[src/rtl/noc_pkg.sv]
// Shared types and flit-field helpers for the mesh NoC router ports.
package noc_pkg;

  localparam int FLIT_W      = 16;
  localparam int COORD_W_DEF = 2;
  localparam int DEST_X_MSB  = FLIT_W - 1;
  localparam int DEST_Y_MSB  = DEST_X_MSB - COORD_W_DEF;

  typedef enum logic [2:0] {
    ROUTE_N = 3'd0,
    ROUTE_S = 3'd1,
    ROUTE_E = 3'd2,
    ROUTE_W = 3'd3,
    ROUTE_L = 3'd4
  } route_t;

  // Extracts a w-bit field whose top bit sits at msb; callers truncate to their width.
  function automatic logic [7:0] dest_field(input logic [FLIT_W-1:0] flit,
                                            input int msb, input int w);
    logic [FLIT_W-1:0] s;
    logic [7:0]        mask;
    s    = flit >> (msb - w + 1);
    mask = 8'((1 << w) - 1);
    return s[7:0] & mask;
  endfunction

endpackage

[src/rtl/noc_input_port_if.sv]
// Link-side and crossbar-side signal bundle of one router input port.
// Handshake: a flit moves on a rising edge when link_valid_i && link_ready_o; the head is consumed when pop_req_i && valid_o.
interface noc_input_port_if
  import noc_pkg::*;
#(
  parameter int DEPTH = 4
) ();
  localparam int CNT_W = $clog2(DEPTH) + 1;

  logic [FLIT_W-1:0] link_data_i;
  logic              link_valid_i;
  logic              link_ready_o;
  logic [FLIT_W-1:0] q_o;
  logic              valid_o;
  route_t            route_o;
  logic              pop_req_i;
  logic [CNT_W-1:0]  count_o;
  logic              pop_err_o;

  modport slave (
    input  link_data_i, link_valid_i, pop_req_i,
    output link_ready_o, q_o, valid_o, route_o, count_o, pop_err_o
  );

  modport master (
    output link_data_i, link_valid_i, pop_req_i,
    input  link_ready_o, q_o, valid_o, route_o, count_o, pop_err_o
  );
endinterface

[src/rtl/noc_route_calc.sv]
// Combinational XY route decision for a flit arriving at router (X_ID, Y_ID).
module noc_route_calc
  import noc_pkg::*;
#(
  parameter int COORD_W = 2,
  parameter int X_ID    = 1,
  parameter int Y_ID    = 1
) (
  input  logic [FLIT_W-1:0] flit,
  output route_t            route
);
  localparam int DY_MSB = DEST_Y_MSB + COORD_W_DEF - COORD_W;
  localparam logic [COORD_W-1:0] X_C = COORD_W'(X_ID);
  localparam logic [COORD_W-1:0] Y_C = COORD_W'(Y_ID);

  logic [COORD_W-1:0] dest_x;
  logic [COORD_W-1:0] dest_y;

  assign dest_x = COORD_W'(dest_field(flit, DEST_X_MSB, COORD_W));
  assign dest_y = COORD_W'(dest_field(flit, DY_MSB, COORD_W));

  // X is fully resolved before Y is considered, which keeps the mesh deadlock-free.
  always_comb begin
    route = ROUTE_L;
    if (dest_x > X_C)      route = ROUTE_E;
    else if (dest_x < X_C) route = ROUTE_W;
    else if (dest_y > Y_C) route = ROUTE_N;
    else if (dest_y < Y_C) route = ROUTE_S;
  end
endmodule

[src/rtl/noc_input_port.sv]
// Router input port: flit FIFO with a parallel route array filled at push time.
module noc_input_port
  import noc_pkg::*;
#(
  parameter int DEPTH   = 4,
  parameter int COORD_W = 2,
  parameter int X_ID    = 1,
  parameter int Y_ID    = 1
) (
  input  logic            clk,
  input  logic            rst,
  noc_input_port_if.slave bus
);
  localparam int PTR_W = (DEPTH > 1) ? $clog2(DEPTH) : 1;
  localparam int CNT_W = $clog2(DEPTH) + 1;

  logic [FLIT_W-1:0] data_mem [DEPTH];
  route_t            route_mem[DEPTH];
  logic [PTR_W-1:0]  wr_ptr;
  logic [PTR_W-1:0]  rd_ptr;
  logic [CNT_W-1:0]  count;
  logic              pop_err;
  route_t            push_route;
  logic              full;
  logic              empty;
  logic              push;
  logic              pop;

  noc_route_calc #(
    .COORD_W (COORD_W),
    .X_ID    (X_ID),
    .Y_ID    (Y_ID)
  ) u_route_calc (
    .flit  (bus.link_data_i),
    .route (push_route)
  );

  // Full/empty come from registered count only, so a pop never frees a slot in the same cycle.
  assign full  = (count == CNT_W'(DEPTH));
  assign empty = (count == '0);
  assign push  = bus.link_valid_i && !full;
  assign pop   = bus.pop_req_i && !empty;

  always_ff @(posedge clk or posedge rst) begin
    if (rst) begin
      for (int i = 0; i < DEPTH; i++) begin
        data_mem[i]  <= '0;
        route_mem[i] <= ROUTE_N;
      end
      wr_ptr  <= '0;
      rd_ptr  <= '0;
      count   <= '0;
      pop_err <= 1'b0;
    end else begin
      if (push) begin
        data_mem[wr_ptr]  <= bus.link_data_i;
        route_mem[wr_ptr] <= push_route;
        wr_ptr            <= wr_ptr + PTR_W'(1);
      end
      if (pop) begin
        rd_ptr <= rd_ptr + PTR_W'(1);
      end
      case ({push, pop})
        2'b10:   count <= count + CNT_W'(1);
        2'b01:   count <= count - CNT_W'(1);
        default: count <= count;
      endcase
      if (bus.pop_req_i && empty) begin
        pop_err <= 1'b1;
      end
    end
  end

  assign bus.link_ready_o = !full;
  assign bus.valid_o      = !empty;
  assign bus.q_o          = data_mem[rd_ptr];
  assign bus.route_o      = route_mem[rd_ptr];
  assign bus.count_o      = count;
  assign bus.pop_err_o    = pop_err;
endmodule

[src/flat_wrapper.sv]
// flat-port wrapper written by rule: the top's interface ports become plain ports
module noc_input_port_flat import noc_pkg::*;
#(
  parameter int DEPTH   = 4,
  parameter int COORD_W = 2,
  parameter int X_ID    = 1,
  parameter int Y_ID    = 1
)
  (clk, rst, bus_link_data_i, bus_link_valid_i, bus_pop_req_i, bus_link_ready_o, bus_q_o, bus_valid_o, bus_route_o, bus_count_o, bus_pop_err_o);
  noc_input_port_if #(.DEPTH(DEPTH)) bus_i ();
  input  logic clk;
  input  logic rst;
  input wire logic [$bits(bus_i.link_data_i)-1:0] bus_link_data_i;
  input wire logic [$bits(bus_i.link_valid_i)-1:0] bus_link_valid_i;
  input wire logic [$bits(bus_i.pop_req_i)-1:0] bus_pop_req_i;
  output wire logic [$bits(bus_i.link_ready_o)-1:0] bus_link_ready_o;
  output wire logic [$bits(bus_i.q_o)-1:0] bus_q_o;
  output wire logic [$bits(bus_i.valid_o)-1:0] bus_valid_o;
  output wire logic [$bits(bus_i.route_o)-1:0] bus_route_o;
  output wire logic [$bits(bus_i.count_o)-1:0] bus_count_o;
  output wire logic [$bits(bus_i.pop_err_o)-1:0] bus_pop_err_o;
  assign bus_i.link_data_i = bus_link_data_i;
  assign bus_i.link_valid_i = bus_link_valid_i;
  assign bus_i.pop_req_i = bus_pop_req_i;
  assign bus_link_ready_o = bus_i.link_ready_o;
  assign bus_q_o = bus_i.q_o;
  assign bus_valid_o = bus_i.valid_o;
  assign bus_route_o = bus_i.route_o;
  assign bus_count_o = bus_i.count_o;
  assign bus_pop_err_o = bus_i.pop_err_o;
  noc_input_port #(.DEPTH(DEPTH), .COORD_W(COORD_W), .X_ID(X_ID), .Y_ID(Y_ID)) u_core (.clk(clk), .rst(rst), .bus(bus_i));
endmodule
[config.mk]
export PLATFORM = asap7
export DESIGN_NAME = noc_input_port_flat
export DESIGN_NICKNAME = d
export VERILOG_FILES = /design/src/rtl/noc_pkg.sv /design/src/rtl/noc_input_port_if.sv /design/src/rtl/noc_route_calc.sv /design/src/rtl/noc_input_port.sv /design/src/flat_wrapper.sv
export SDC_FILE = /design/constraint.sdc
export NUM_CORES = 1
export LEC_CHECK = 0
export BUFFER_PORTS_ARGS = -buffer_cell BUFx2_ASAP7_75t_R
export CORE_ASPECT_RATIO = 1.75
export CORE_MARGIN = 1
export CORE_UTILIZATION = 35
export CORNER = BC
export CTS_BUF_LIST = BUFx16f_ASAP7_75t_R
export DETAILED_ROUTE_END_ITERATION = 8
export SETUP_SLACK_MARGIN = 40.0
export SYNTH_ARGS = -nofsm -noshare
export SYNTH_HDL_FRONTEND = slang
export SYNTH_SLANG_ARGS = --single-unit
[constraint.sdc]
# times in ps, capacitances in fF
create_clock -name clk -period 193 [get_ports clk]
set_input_delay 19.3 -clock clk [delete_from_list [all_inputs] [get_ports clk]]
set_output_delay 19.3 -clock clk [all_outputs]
set_load 5 [all_outputs]
; ---- After elaboration in Yosys (flattened, before gate mapping)
; Index checks and enable logic that the tools add are counted.
[word_totals]
reg_bits = 84
inputBits = 20
[classes]
n_addsub = 4
order_cmp = 7
eq_ne = 3
mux = 17
bitwise_logic = 2
reduce_logical = 8
[op_table]
columns = op, n
row1 = $bwmux W64, 1
row2 = $mux W16, 3
row3 = $bmux W16 S2, 1
row4 = $demux W16 S2, 1
row5 = $mux W3, 7
row6 = $bwmux W12, 1
row7 = $bmux W3 S2, 1
row8 = $demux W3 S2, 1
row9 = $ge A3 B3 Y1 const B, 2
row10 = $not A2 Y3, 2
row11 = $pmux W3 S2, 1
row12 = $add A2 B1 Y2 const B, 2
row13 = $gt A2 B1 Y1 const B, 2
row14 = $logic_and A1 B1 Y1, 4
row15 = $lt A2 B1 Y1 const B, 2
row16 = $add A3 B1 Y3 const B, 1
row17 = $eq A3 B3 Y1 const B, 1
row18 = $logic_not A3 Y1, 1
row19 = $lt A3 B1 Y1 const B, 1
row20 = $sub A3 B1 Y3 const B, 1
row21 = $eq A2 B1 Y1 const B, 1
row22 = $eq A2 B2 Y1 const B, 1
row23 = $logic_not A1 Y1, 2
row24 = $reduce_bool A2 Y1, 1

; ---- Logic depth before layout (Yosys ltp)
; Gate-level depths: netlist of the first run.
[depth]
ltp_word = 6
mapped_depth = 7
depth_no_buf = 4

; ---- By module
; From an unflattened synthesis of the first run, not the netlist that was laid out.
[hier_totals]
hier_cells = 452
area_unflattened_um2 = 65.100
[modules_own_cells]
columns = module, instances, cells_each, area_each_um2, seq_area_each_um2
row1 = noc_input_port, 1, 446, 64.604, 31.843
row2 = noc_route_calc, 1, 6, 0.496, 0.000

; ---- Least setup slack after synthesis of the first run
; OpenSTA, ideal clock, no wires.
[synth_path]
path_type = register to register
from = register u_core.wr_ptr[1]
to = register u_core.route_mem[11] (netlist name)
setup_time_ps = 14.7
arrival_ps = 157.8
path_slack_ps = 20.5
path_stages_with_launch = 7
path_buffers = 2
path_cell_list = DFFASRHQNx1 -> AND3x1 -> OAI21x1 -> BUFx4f -> BUFx4f -> NAND2x1 -> OA21x2
[synth_between]
elab_chain_len = 6
[synth_rtl]
columns = element, line_no
row1 = from (decl), noc_input_port.sv:19  ; logic [PTR_W-1:0] wr_ptr;
row2 = from (signal assigned), noc_input_port.sv:58  ; wr_ptr <= wr_ptr + PTR_W'(1);
row3 = $not A2 Y3 (implied by the code) *, noc_input_port.sv:57  ; route_mem[wr_ptr] <= push_route;
row4 = $ge A3 B3 Y1 (implied by the code) or $lt A3 B1 Y1 (tied branches), noc_input_port.sv:57
row5 = $logic_and A1 B1 Y1 (implied by the code), noc_input_port.sv:57
row6 = $mux W3 (implied by the code), noc_input_port.sv:57
row7 = $demux W3 S2 *, noc_input_port.sv:57
row8 = $bwmux W12 *, noc_input_port.sv:57
row9 = "to (signal, indexed assignment)", noc_input_port.sv:57
row10 = to (decl), noc_input_port.sv:18  ; route_t route_mem[DEPTH];
; Mark *: on every way between the ends. The rest lies on a longest branch, timed or not.
; A chain may end at the register's enable or synchronous reset.

; ---- Final worst setup path of the first run
[layout_path]
from = register u_core.rd_ptr[0]
to = output bus_q_o[9]
[layout_between]
elab_chain_len = 4
[layout_rtl]
columns = element, line_no
row1 = from (decl), noc_input_port.sv:20  ; logic [PTR_W-1:0] rd_ptr;
row2 = from (signal assigned), noc_input_port.sv:61  ; rd_ptr <= rd_ptr + PTR_W'(1);
row3 = $not A2 Y3 (implied by the code), noc_input_port.sv:76  ; assign bus.q_o = data_mem[rd_ptr];
row4 = $bmux W16 S2, noc_input_port.sv:76
row5 = $mux W16 (implied by the code) (2 in series), noc_input_port.sv:76
row6 = to (decl), flat_wrapper.sv:17  ; output wire logic [$bits(bus_i.q_o)-1:0] bus_q_o;
; No other way between the ends. The select of a mux whose other input is x is not followed.

==> results of run 1 <==
-- final timing paths --
kind / from / to / slack [ps] / cells past startpoint
max: u_core.rd_ptr[0] / bus_q_o[9] / -19 / 6
min: bus_link_data_i[9] / u_core.data_mem[41] / 0.7 / 2
min reg2reg: u_core.route_mem[7] / u_core.route_mem[7] / 42 / 1
min in group asynchronous: rst / u_core.bus.pop_err_o / 9 / 3
max in group asynchronous: rst / u_core.data_mem[61] / 114 / 4
max reg2reg: u_core.wr_ptr[0] / u_core.data_mem[4] / 15 / 5
-- stage by stage --
step                      area, um2   util  cells  TNS [ps]
after detailed placement       76.7  0.420    708         0
after CTS                      89.4  0.489    782      -303
after global routing           91.0  0.498    785      -408
final                          91.0  0.498    785      -314
after global placement         76.7  0.420    708         0
after floorplan                70.2      -    535         0
-- registers in the layout, summed over array words and instances (netlist names) --
name and count:
u_core.rd_ptr 2, u_core.data_mem 64, u_core.bus.count_o 3, u_core.wr_ptr 2
u_core.route_mem 12, u_core.bus.pop_err_o 1
-- routing by layer --
| metal | wire, um | vias up | GRT usage |
|---|---|---|---|
| M7 | 0 | - | 0 |
| M2 | 520 | 2731 | 0.163 |
| M5 | 56 | 0 | 0.0288 |
| M4 | 113 | 43 | 0.0161 |
| M1 | - | 1786 | - |
| M3 | 897 | 264 | 0.183 |
| M6 | 0 | 0 | 0 |
-- final cells by class --
type | instances | area [um2]
Sequential cell | 84 | 31.8
Fill cell | 955 | 91.8
Timing Repair Buffer | 131 | 14.4
Multi-Input combinational cell | 288 | 31.5
Clock buffer | 9 | 2.89
Clock inverter | 7 | 0.525
Tie cell | 84 | 3.67
Inverter | 50 | 2.35
Tap cell | 132 | 3.85
-- cell families after synthesis --
group,Yosys count,share of synthesized area
AO/OA/AOI/OAI,161,0.253
other,1,0.000671
flip-flops,84,0.488
AND/OR/NAND/NOR,118,0.161
buffers and inverters,83,0.0852
XOR/XNOR,5,0.0123
-- power breakdown --
part           internal (mW)  leakage [nW]  switching [mW]
Combinational           1.71          40.2            1.35
Clock                  0.441          3.29           0.292
Sequential              1.14          10.3           0.288
-- critical path, delay by kind of cell, from the launching register on --
family | cells | cell delay [ps]
buffers and inverters | 3 | 52
AO/OA/AOI/OAI | 2 | 44
flip-flops | 1 | 45
AND/OR/NAND/NOR | 1 | 7
-- repair_timing --
action | in CTS | in global routing
hold buffers | 13 | 0
setup buffers | 26 | 3
gates cloned | 19 | 0
endpoints found under the hold margin | 65 | 0
pin swaps | 17 | 15
gates resized for setup | 139 | 26
setup endpoints to repair | 100 | 105
-- Yosys cell counts --
library cell,n
NAND2x1,100
OA21x2,92
DFFASRHQNx1,84
INVx1,49
AO21x1,41
OA211x2,22
BUFx2,19
AND3x1,5
BUFx4f,5
BUFx6f,4
XNOR2x2,4
BUFx3,3
OAI21x1,3
OR3x1,3
AND2x2,2
AND4x1,2
AO211x2,2
BUFx12f,2
NOR2x1,2
OR2x2,2
AND2x4,1
AOI21x1,1
INVx3,1
NAND2x2,1
TIEHIx1,1
XOR2x2,1
==> metrics.cfg, run 1 <==
[outcome]
outcome=complete, but fails checks
violations=negative setup slack

[layout]
mostFrequentLayoutCells=92 x OA21x2, 84 x DFFASRHQNx1, 84 x TIEHIx1
mostFrequentLayoutCell=OA21x2
drive_above_1_share=0.531
n_antenna_cell=0
fin_nets=668
syn2layout_area_growth_pct=39.7

[critical_path]
critPathLaunchType=flip-flop
cpMostUsedCell=BUFx6f
cp-end-kind=primary output
crit_type=flip-flop to primary output
required_ps=174
crit_slowest_cell=DFFASRHQNx1
crit_arrival_ps=193
worstPathMaxFanout=12
crit_chain=BUFx6f, BUFx6f, NAND2x1, OA211x2, AO21x2, BUFx3
crit_path_max_incr_delay_ps=45

[sta]
slew_headroom=0.731
final_hold_viol_count=0
fin_ws_ps=-19.1
fin_hold_ws_ps=0.705
rsz0062_at_grt=true
finalCriticalPeriod_ps=212
max_clock_freq_ghz=4.71
finalCritPeriodShare=1.10
fin_skew_ps=2.99
setup_viol=19
tightest_slew_ps=86.0
drv_slew=0

[route]
via_count=4824
viasPerCell=6.15
wl_um=1590
drt-initial-drc-count=96
wl_per_cell_um=2.02
drc=0
drtPass1Iterations=4
drtAntennaViolNets=0

[yosys]
syn_inst=452
netlist.area_leader.share=0.488
yosys.area.top_type=DFFASRHQNx1
synth_cell_type_count=26
synth_area_per_cell_um2=0.144
ys_seq_area_frac=0.488
synth_seq_cells=84
synth_area_um2=65.2
synth_warnings=1
synth.area.top_cells=DFFASRHQNx1 49%, OA21x2 14%, NAND2x1 13%

[grt]
grt_pass1_vias=4677
grt_pass1_wl_um=2490
grt_max_degree=25
grt_use_total=0.0810
grt_remaining_overflow=0

[die]
coreArea_um2=183
io_pins=45
initial_core_util=0.357
die_y_um=20.1
rows=66
die_width_um=12.3
die_area_um2=247

[pwr]
p_per_area_nw_per_um2=57500
leakagePower_nw=53.8
power_mw=5.23
vdd_drop_max_v=0.0158

[cts]
clk_pin_slew_ps=10
h-tree-depth=3
cts_root_buf=BUFx16f
clock_sinks=84
clock_latency_ps=38
numCtsBuffers=9
cts_tree=done
cts.path.max_buffers=2

[placement]
pre_cts_ws_ps=19.1
port-buffer-count=44
place_congestion=0.522
dpl.hpwl_um=969

[hold_path]
hp-class=primary input to flip-flop

[job]
cap_viol_max_count=0

Note: power is estimated with default switching activity, not from simulation.
==> inputs of run 2 (changes only) <==
--- a/config.mk
+++ b/config.mk
@@ -12,6 +12,7 @@
 export CORNER = BC
 export CTS_BUF_LIST = BUFx16f_ASAP7_75t_R
 export DETAILED_ROUTE_END_ITERATION = 8
+export PLACE_DENSITY = 0.52
 export SETUP_SLACK_MARGIN = 40.0
 export SYNTH_ARGS = -nofsm -noshare
 export SYNTH_HDL_FRONTEND = slang
==> run 2 against run 1 <==
Against the previous run:
- the flow still finishes with violations (negative setup slack)
- total power grew 4.8%
- flip-flop and latch count is the same
- hold slack gained 1.7 ps
- critical path type unchanged
- critical endpoint is now bus_q_o[4]
- highest routed layer unchanged
==> metrics.cfg, run 2 (same netlist as run 1, synthesis figures left out) <==
[sta]
tightest_slew_ps=72.5  ; was 86.0 ps
setup_viol=19  ; unchanged
fin_skew_ps=2.85  ; was 2.99 ps
rsz0062_at_grt=true  ; unchanged
drv_slew=0  ; unchanged
finalCriticalPeriod_ps=209  ; was 212 ps
fin_ws_ps=-16.3  ; was -19.1 ps
final_hold_viol_count=0  ; unchanged
slew_headroom=0.773  ; was 0.731
finalCritPeriodShare=1.08  ; was 1.10
max_clock_freq_ghz=4.78  ; was 4.71 GHz

[placement]
port-buffer-count=44  ; unchanged
placed_area_um2=76.2  ; was 76.7 um2
pre_cts_ws_ps=15.6  ; was 19.1 ps
placed_cells=702  ; was 708
place_congestion=0.520  ; was 0.522
dpl.hpwl_um=936  ; was 969 um

[route]
wl_m2_um=552  ; was 520 um
dr_wl_m4_um=103  ; was 113 um
wl_um=1660  ; was 1590 um
drt-initial-drc-count=93  ; was 96
via_count=4845  ; was 4824
viasPerCell=6.22  ; was 6.15
drc=0  ; unchanged
wl_per_cell_um=2.13  ; was 2.02 um
drtAntennaViolNets=0  ; unchanged
drtPass1Iterations=4  ; unchanged
m3_length_um=961  ; was 897 um

[layout]
top_register=u_core.data_mem  ; unchanged
final_cells=779  ; was 785
largest_reg_flops=64  ; unchanged
drive_above_1_share=0.546  ; was 0.531
multi_input_comb_area_um2=32.3  ; was 31.5 um2
mostFrequentLayoutCells=92 x OA21x2, 84 x DFFASRHQNx1, 84 x TIEHIx1  ; unchanged
n_antenna_cell=0  ; unchanged
fin_nets=662  ; was 668
mostFrequentLayoutCell=OA21x2  ; unchanged
final_area_um2=93.4  ; was 91.0 um2
regArea_um2=31.8  ; unchanged
post-route-util=0.511  ; was 0.498
syn2layout_area_growth_pct=43.3  ; was 39.7%
fillCellCount=944  ; was 955

[cts]
clock_latency_ps=38  ; about the same
clock_sinks=84  ; unchanged
clk_pin_slew_ps=10  ; about the same
cts_root_buf=BUFx16f  ; unchanged
numCtsBuffers=9  ; unchanged
cts.path.max_buffers=2  ; unchanged
h-tree-depth=3  ; unchanged
cts_tree=done  ; unchanged

[pwr]
internal_power_mw=3.49  ; was 3.30 mW
vdd_drop_max_v=0.0158  ; about the same
leakagePower_nw=57.1  ; was 53.8 nW
p_seq_frac=0.262  ; was 0.274
p_per_area_nw_per_um2=58700  ; was 57500 nW/um2
switching_share=0.365  ; was 0.370
power_mw=5.49  ; was 5.23 mW
p_clk_frac=0.132  ; was 0.140
p_switching_mw=2.00  ; was 1.93 mW
power_frac_comb=0.606  ; was 0.586

[critical_path]
crit_path_max_incr_delay_ps=41  ; was 45 ps
worstPathMaxFanout=14  ; was 12
critPathLaunchType=flip-flop  ; unchanged
crit_type=flip-flop to primary output  ; unchanged
crit_arrival_ps=190  ; was 193 ps
required_ps=174  ; about the same
cp-end-kind=primary output  ; unchanged
cpMostUsedCell=BUFx6f  ; unchanged
crit_slowest_cell=DFFASRHQNx1  ; unchanged
crit_chain=BUFx6f, BUFx24, NAND2x1, OA211x2, AO21x2, BUFx6f  ; was BUFx6f, BUFx6f, NAND2x1, OA211x2, AO21x2, BUFx3

[die]
coreArea_um2=183  ; unchanged
die_y_um=20.1  ; unchanged
die_width_um=12.3  ; unchanged
rows=66  ; unchanged
die_area_um2=247  ; unchanged
initial_core_util=0.357  ; unchanged
io_pins=45  ; unchanged

[job]
cap_viol_max_count=0  ; unchanged

[grt]
grt_pass1_wl_um=2500  ; was 2490 um
grt_use_total=0.0826  ; was 0.0810
grt_pass1_vias=4519  ; was 4677
grt_max_degree=29  ; was 25
grt_remaining_overflow=0  ; unchanged

[outcome]
violations=negative setup slack  ; unchanged
outcome=complete, but fails checks  ; unchanged

[hold_path]
hp-class=primary input to asynchronous set/reset pin  ; was primary input to flip-flop

==> run 2: cell count changes in the layout (fill, tap and decap cells not counted) <==
| cell | delta |
|---|---|
| BUFx10 | -1 |
| BUFx12f | +9 |
| BUFx16f | +2 |
| BUFx2 | -1 |
| BUFx24 | +1 |
| BUFx3 | -14 |
| BUFx4f | -2 |
| INVx1 | +1 |
| INVx2 | +2 |
| INVx3 | -2 |
| INVx4 | +1 |
| INVx5 | -2 |
| NAND2x1 | -13 |
| NAND2x2 | +13 |
==> run 2: routing by layer <==
| layer | track usage | share of wire | vias to the layer above |
|---|---|---|---|
| M1 | - | - | 1774 |
| M2 | 0.169 | 0.33 | 2807 |
| M3 | 0.190 | 0.58 | 225 |
| M4 | 0.0152 | 0.062 | 39 |
| M5 | 0.0230 | 0.026 | 0 |
| M6 | 0 | 0 | 0 |
| M7 | 0 | 0 | - |
==> run 2: final timing paths <==
check,start,endpoint,slack [ps],cells after the start
min in group clk,bus_link_data_i[15],u_core.data_mem[31],3,2
worst max-delay path,u_core.rd_ptr[0],bus_q_o[4],-16,6
max in group asynchronous,rst,u_core.data_mem[51],122,4
worst min register to register,u_core.route_mem[7],u_core.route_mem[7],41,1
worst max register to register,u_core.bus.count_o[1],u_core.data_mem[9],9,7
worst min-delay path,rst,u_core.bus.pop_err_o,2,3
==> run 2: layout make-up <==
class / count / area share
tie cells: 84 / 0.0393
well taps: 132 / 0.0412
repair buffers: 125 / 0.173
multi-input cells: 288 / 0.345
clock buffers: 9 / 0.0309
flip-flops and latches: 84 / 0.341
inverters: 50 / 0.0250
clock inverters: 7 / 0.00468
==> run 2: critical path: cells and delay by family (launching register included) <==
kind	cells	cell delay, ps
and+or+nand+nor	1	7
AOI/OAI and AO/OA	2	46
buffers and inverters	3	53
DFF	1	41
==> run 2: power by group through the flow <==
stage	sequential (mW)	combinational, mW	clock [mW]
final	1.44	3.32	0.722
after global routing	1.46	3.43	0.747
after CTS	1.40	3.17	0.727
after detailed placement	1.40	2.36	0
after global placement	1.40	2.35	0
after floorplan	1.38	2.06	0
==> run 2: metrics by stage <==
| step | hold slack [ps] | TNS, ps |
|---|---|---|
| global route | 0.722 | -392 |
| finish | 2.44 | -266 |
| detailed placement | 30.5 | 0 |
| floorplan | 22.3 | 0 |
| global placement | 31.2 | 0 |
| CTS | 0.203 | -280 |
==> run 2: repair_timing <==
action | in CTS | in global routing
setup endpoints to repair | 102 | 107
hold buffers | 12 | 1
gates cloned | 15 | 2
pin swaps | 24 | 21
hold endpoints to repair | 57 | 1
gates resized for setup | 147 | 45
setup buffers | 24 | 7
==> inputs of run 3 (changes only) <==
--- a/config.mk
+++ b/config.mk
@@ -6,7 +6,6 @@
 export NUM_CORES = 1
 export LEC_CHECK = 0
 export BUFFER_PORTS_ARGS = -buffer_cell BUFx2_ASAP7_75t_R
-export CORE_ASPECT_RATIO = 1.75
 export CORE_MARGIN = 1
 export CORE_UTILIZATION = 35
 export CORNER = BC
==> run 3 against run 2 <==
Against the previous run:
- critical path type unchanged
- critical endpoint is now bus_q_o[11]
- global-route usage down 0.30 points
- clock power about the same
- flip-flop and latch count unchanged
- the run still ends with negative setup slack unresolved
- non-clock buffer count down 2
==> metrics.cfg, run 3 (same netlist as run 1, synthesis figures left out) <==
[die]
die_area_um2=245  ; was 247 um2
die_y_um=15.6  ; was 20.1 um
rows=50  ; was 66
io_pins=45  ; unchanged
initial_core_util=0.355  ; was 0.357
coreArea_um2=184  ; was 183 um2
die_width_um=15.6  ; was 12.3 um

[route]
drt-initial-drc-count=85  ; was 93
viasPerCell=6.42  ; was 6.22
drtPass1Iterations=4  ; unchanged
drtAntennaViolNets=0  ; unchanged
wl_per_cell_um=2.11  ; was 2.13 um
wl_m2_um=622  ; was 552 um
dr_wl_m4_um=103  ; unchanged
m3_length_um=804  ; was 961 um
via_count=4771  ; was 4845
drc=0  ; unchanged
wl_um=1570  ; was 1660 um

[cts]
clock_sinks=84  ; unchanged
cts.path.max_buffers=2  ; unchanged
cts_tree=done  ; unchanged
clock_latency_ps=37  ; was 38 ps
cts_root_buf=BUFx16f  ; unchanged
h-tree-depth=3  ; unchanged
numCtsBuffers=9  ; unchanged
clk_pin_slew_ps=9  ; was 10 ps

[layout]
mostFrequentLayoutCells=92 x OA21x2, 84 x DFFASRHQNx1, 84 x TIEHIx1  ; unchanged
n_antenna_cell=0  ; unchanged
fin_nets=658  ; was 662
top_register=u_core.data_mem  ; unchanged
mostFrequentLayoutCell=OA21x2  ; unchanged
final_cells=743  ; was 779
drive_above_1_share=0.537  ; was 0.546
final_area_um2=89.9  ; was 93.4 um2
syn2layout_area_growth_pct=38.0  ; was 43.3%
largest_reg_flops=64  ; unchanged

[critical_path]
r2r_slack_ps=5  ; was 9 ps
crit_chain=BUFx6f, BUFx12f, NAND2x1, OA211x2, AO21x2, BUFx6f  ; was BUFx6f, BUFx24, NAND2x1, OA211x2, AO21x2, BUFx6f
crit_arrival_ps=187  ; was 190 ps
crit_type=flip-flop to primary output  ; unchanged
cp-end-kind=primary output  ; unchanged
worstPathMaxFanout=19  ; was 14
crit_slowest_cell=DFFASRHQNx1  ; unchanged
cpMostUsedCell=BUFx6f  ; unchanged
critPathLaunchType=flip-flop  ; unchanged
crit_path_max_incr_delay_ps=44  ; was 41 ps
ff2ff_path_depth=7  ; unchanged
required_ps=174  ; about the same

[sta]
fin_ws_ps=-13.5  ; was -16.3 ps
setup_viol=19  ; unchanged
final_hold_viol_count=0  ; unchanged
fin_skew_ps=2.35  ; was 2.85 ps
slew_headroom=0.679  ; was 0.773
drv_slew=0  ; unchanged
finalCritPeriodShare=1.07  ; was 1.08
finalCriticalPeriod_ps=207  ; was 209 ps
tightest_slew_ps=103  ; was 72.5 ps
rsz0062_at_grt=true  ; unchanged
max_clock_freq_ghz=4.84  ; was 4.78 GHz

[grt]
grt_pass1_vias=4387  ; was 4519
grt_pass1_wl_um=2410  ; was 2500 um
grt_use_total=0.0796  ; was 0.0826
grt_max_degree=29  ; unchanged
grt_remaining_overflow=0  ; unchanged

[pwr]
leakagePower_nw=53.9  ; was 57.1 nW
power_mw=5.28  ; was 5.49 mW
p_per_area_nw_per_um2=58700  ; about the same
vdd_drop_max_v=0.0121  ; was 0.0158 V

[job]
cap_viol_max_count=0  ; unchanged

[placement]
placed_cells=668  ; was 702
placed_area_um2=74.9  ; was 76.2 um2
port-buffer-count=44  ; unchanged
place_congestion=0.525  ; was 0.520
dpl.hpwl_um=877  ; was 936 um

[outcome]
violations=negative setup slack  ; unchanged
outcome=complete, but fails checks  ; unchanged

[hold_path]
hp-class=primary input to asynchronous set/reset pin  ; unchanged

run 3: changes by cell type in the layout (fill, tap and decap cells not counted), moves of 2 or more:
cell / delta
BUFx3: +7
NAND2x2: -6
BUFx12f: -5
NAND2x1: +5
BUFx16f: -2
BUFx6f: -2
INVx2: +2
INVx4: -2
run 3: critical path: cells and delay by family (launching register included):
kind,cells,cell delay (ps)
AND/OR/NAND/NOR,1,7
AO/OA/AOI/OAI,2,45
buffers and inverters,3,48
flip-flops,1,44
run 3: area by class of cell:
cell class | count | area (um2)
fillers | 930 | 93.8
clock buffers | 9 | 2.89
multi-input cells | 286 | 31.6
flip-flops and latches | 84 | 31.8
inverters | 50 | 2.32
repair buffers | 123 | 14.3
well taps | 100 | 2.92
clock inverters | 7 | 0.452
tie cells | 84 | 3.67
run 3: final timing paths:
| path | startpoint | endpoint |
|---|---|---|
| hold reg to reg | u_core.route_mem[7] | u_core.route_mem[7] |
| setup reg to reg | u_core.bus.count_o[0] | u_core.data_mem[28] |
| hold / removal | rst | u_core.route_mem[9] |
| setup / recovery | u_core.rd_ptr[0] | bus_q_o[11] |
| min in group clk | bus_pop_req_i | u_core.bus.pop_err_o |
| max in group asynchronous | rst | u_core.data_mem[56] |
run 3: layer usage:
metal / track usage / part of all wire
M2: 0.186 / 0.40
M3: 0.164 / 0.51
M4: 0.0155 / 0.066
M5: 0.0214 / 0.023
M6: 0 / 0
M7: 0 / 0
run 3: repair_timing:
item                                    4_1_cts  5_1_grt
gates resized for setup                     160       22
cloned                                       16        0
setup buffers                                26        5
pin swaps                                    19       15
endpoints found under the hold margin        42        0
hold buffers                                 12        0
endpoints found under the setup margin      103      105
run 3: power by group:
group	internal [mW]	switching (mW)
registers	1.15	0.291
clock network	0.437	0.284
logic	1.77	1.36
total	3.35	1.93
run 3: per-stage QoR:
stage	util	setup WS (ps)	hold slack, ps	TNS [ps]
after detailed placement	0.408	17.4	40.0	0
final	0.490	-13.5	1.37	-219
after global placement	0.408	19.0	39.9	0
after floorplan	-	25.7	22.3	0
after CTS	0.481	-13.5	1.80	-232
after global routing	0.490	-19.5	1.98	-334
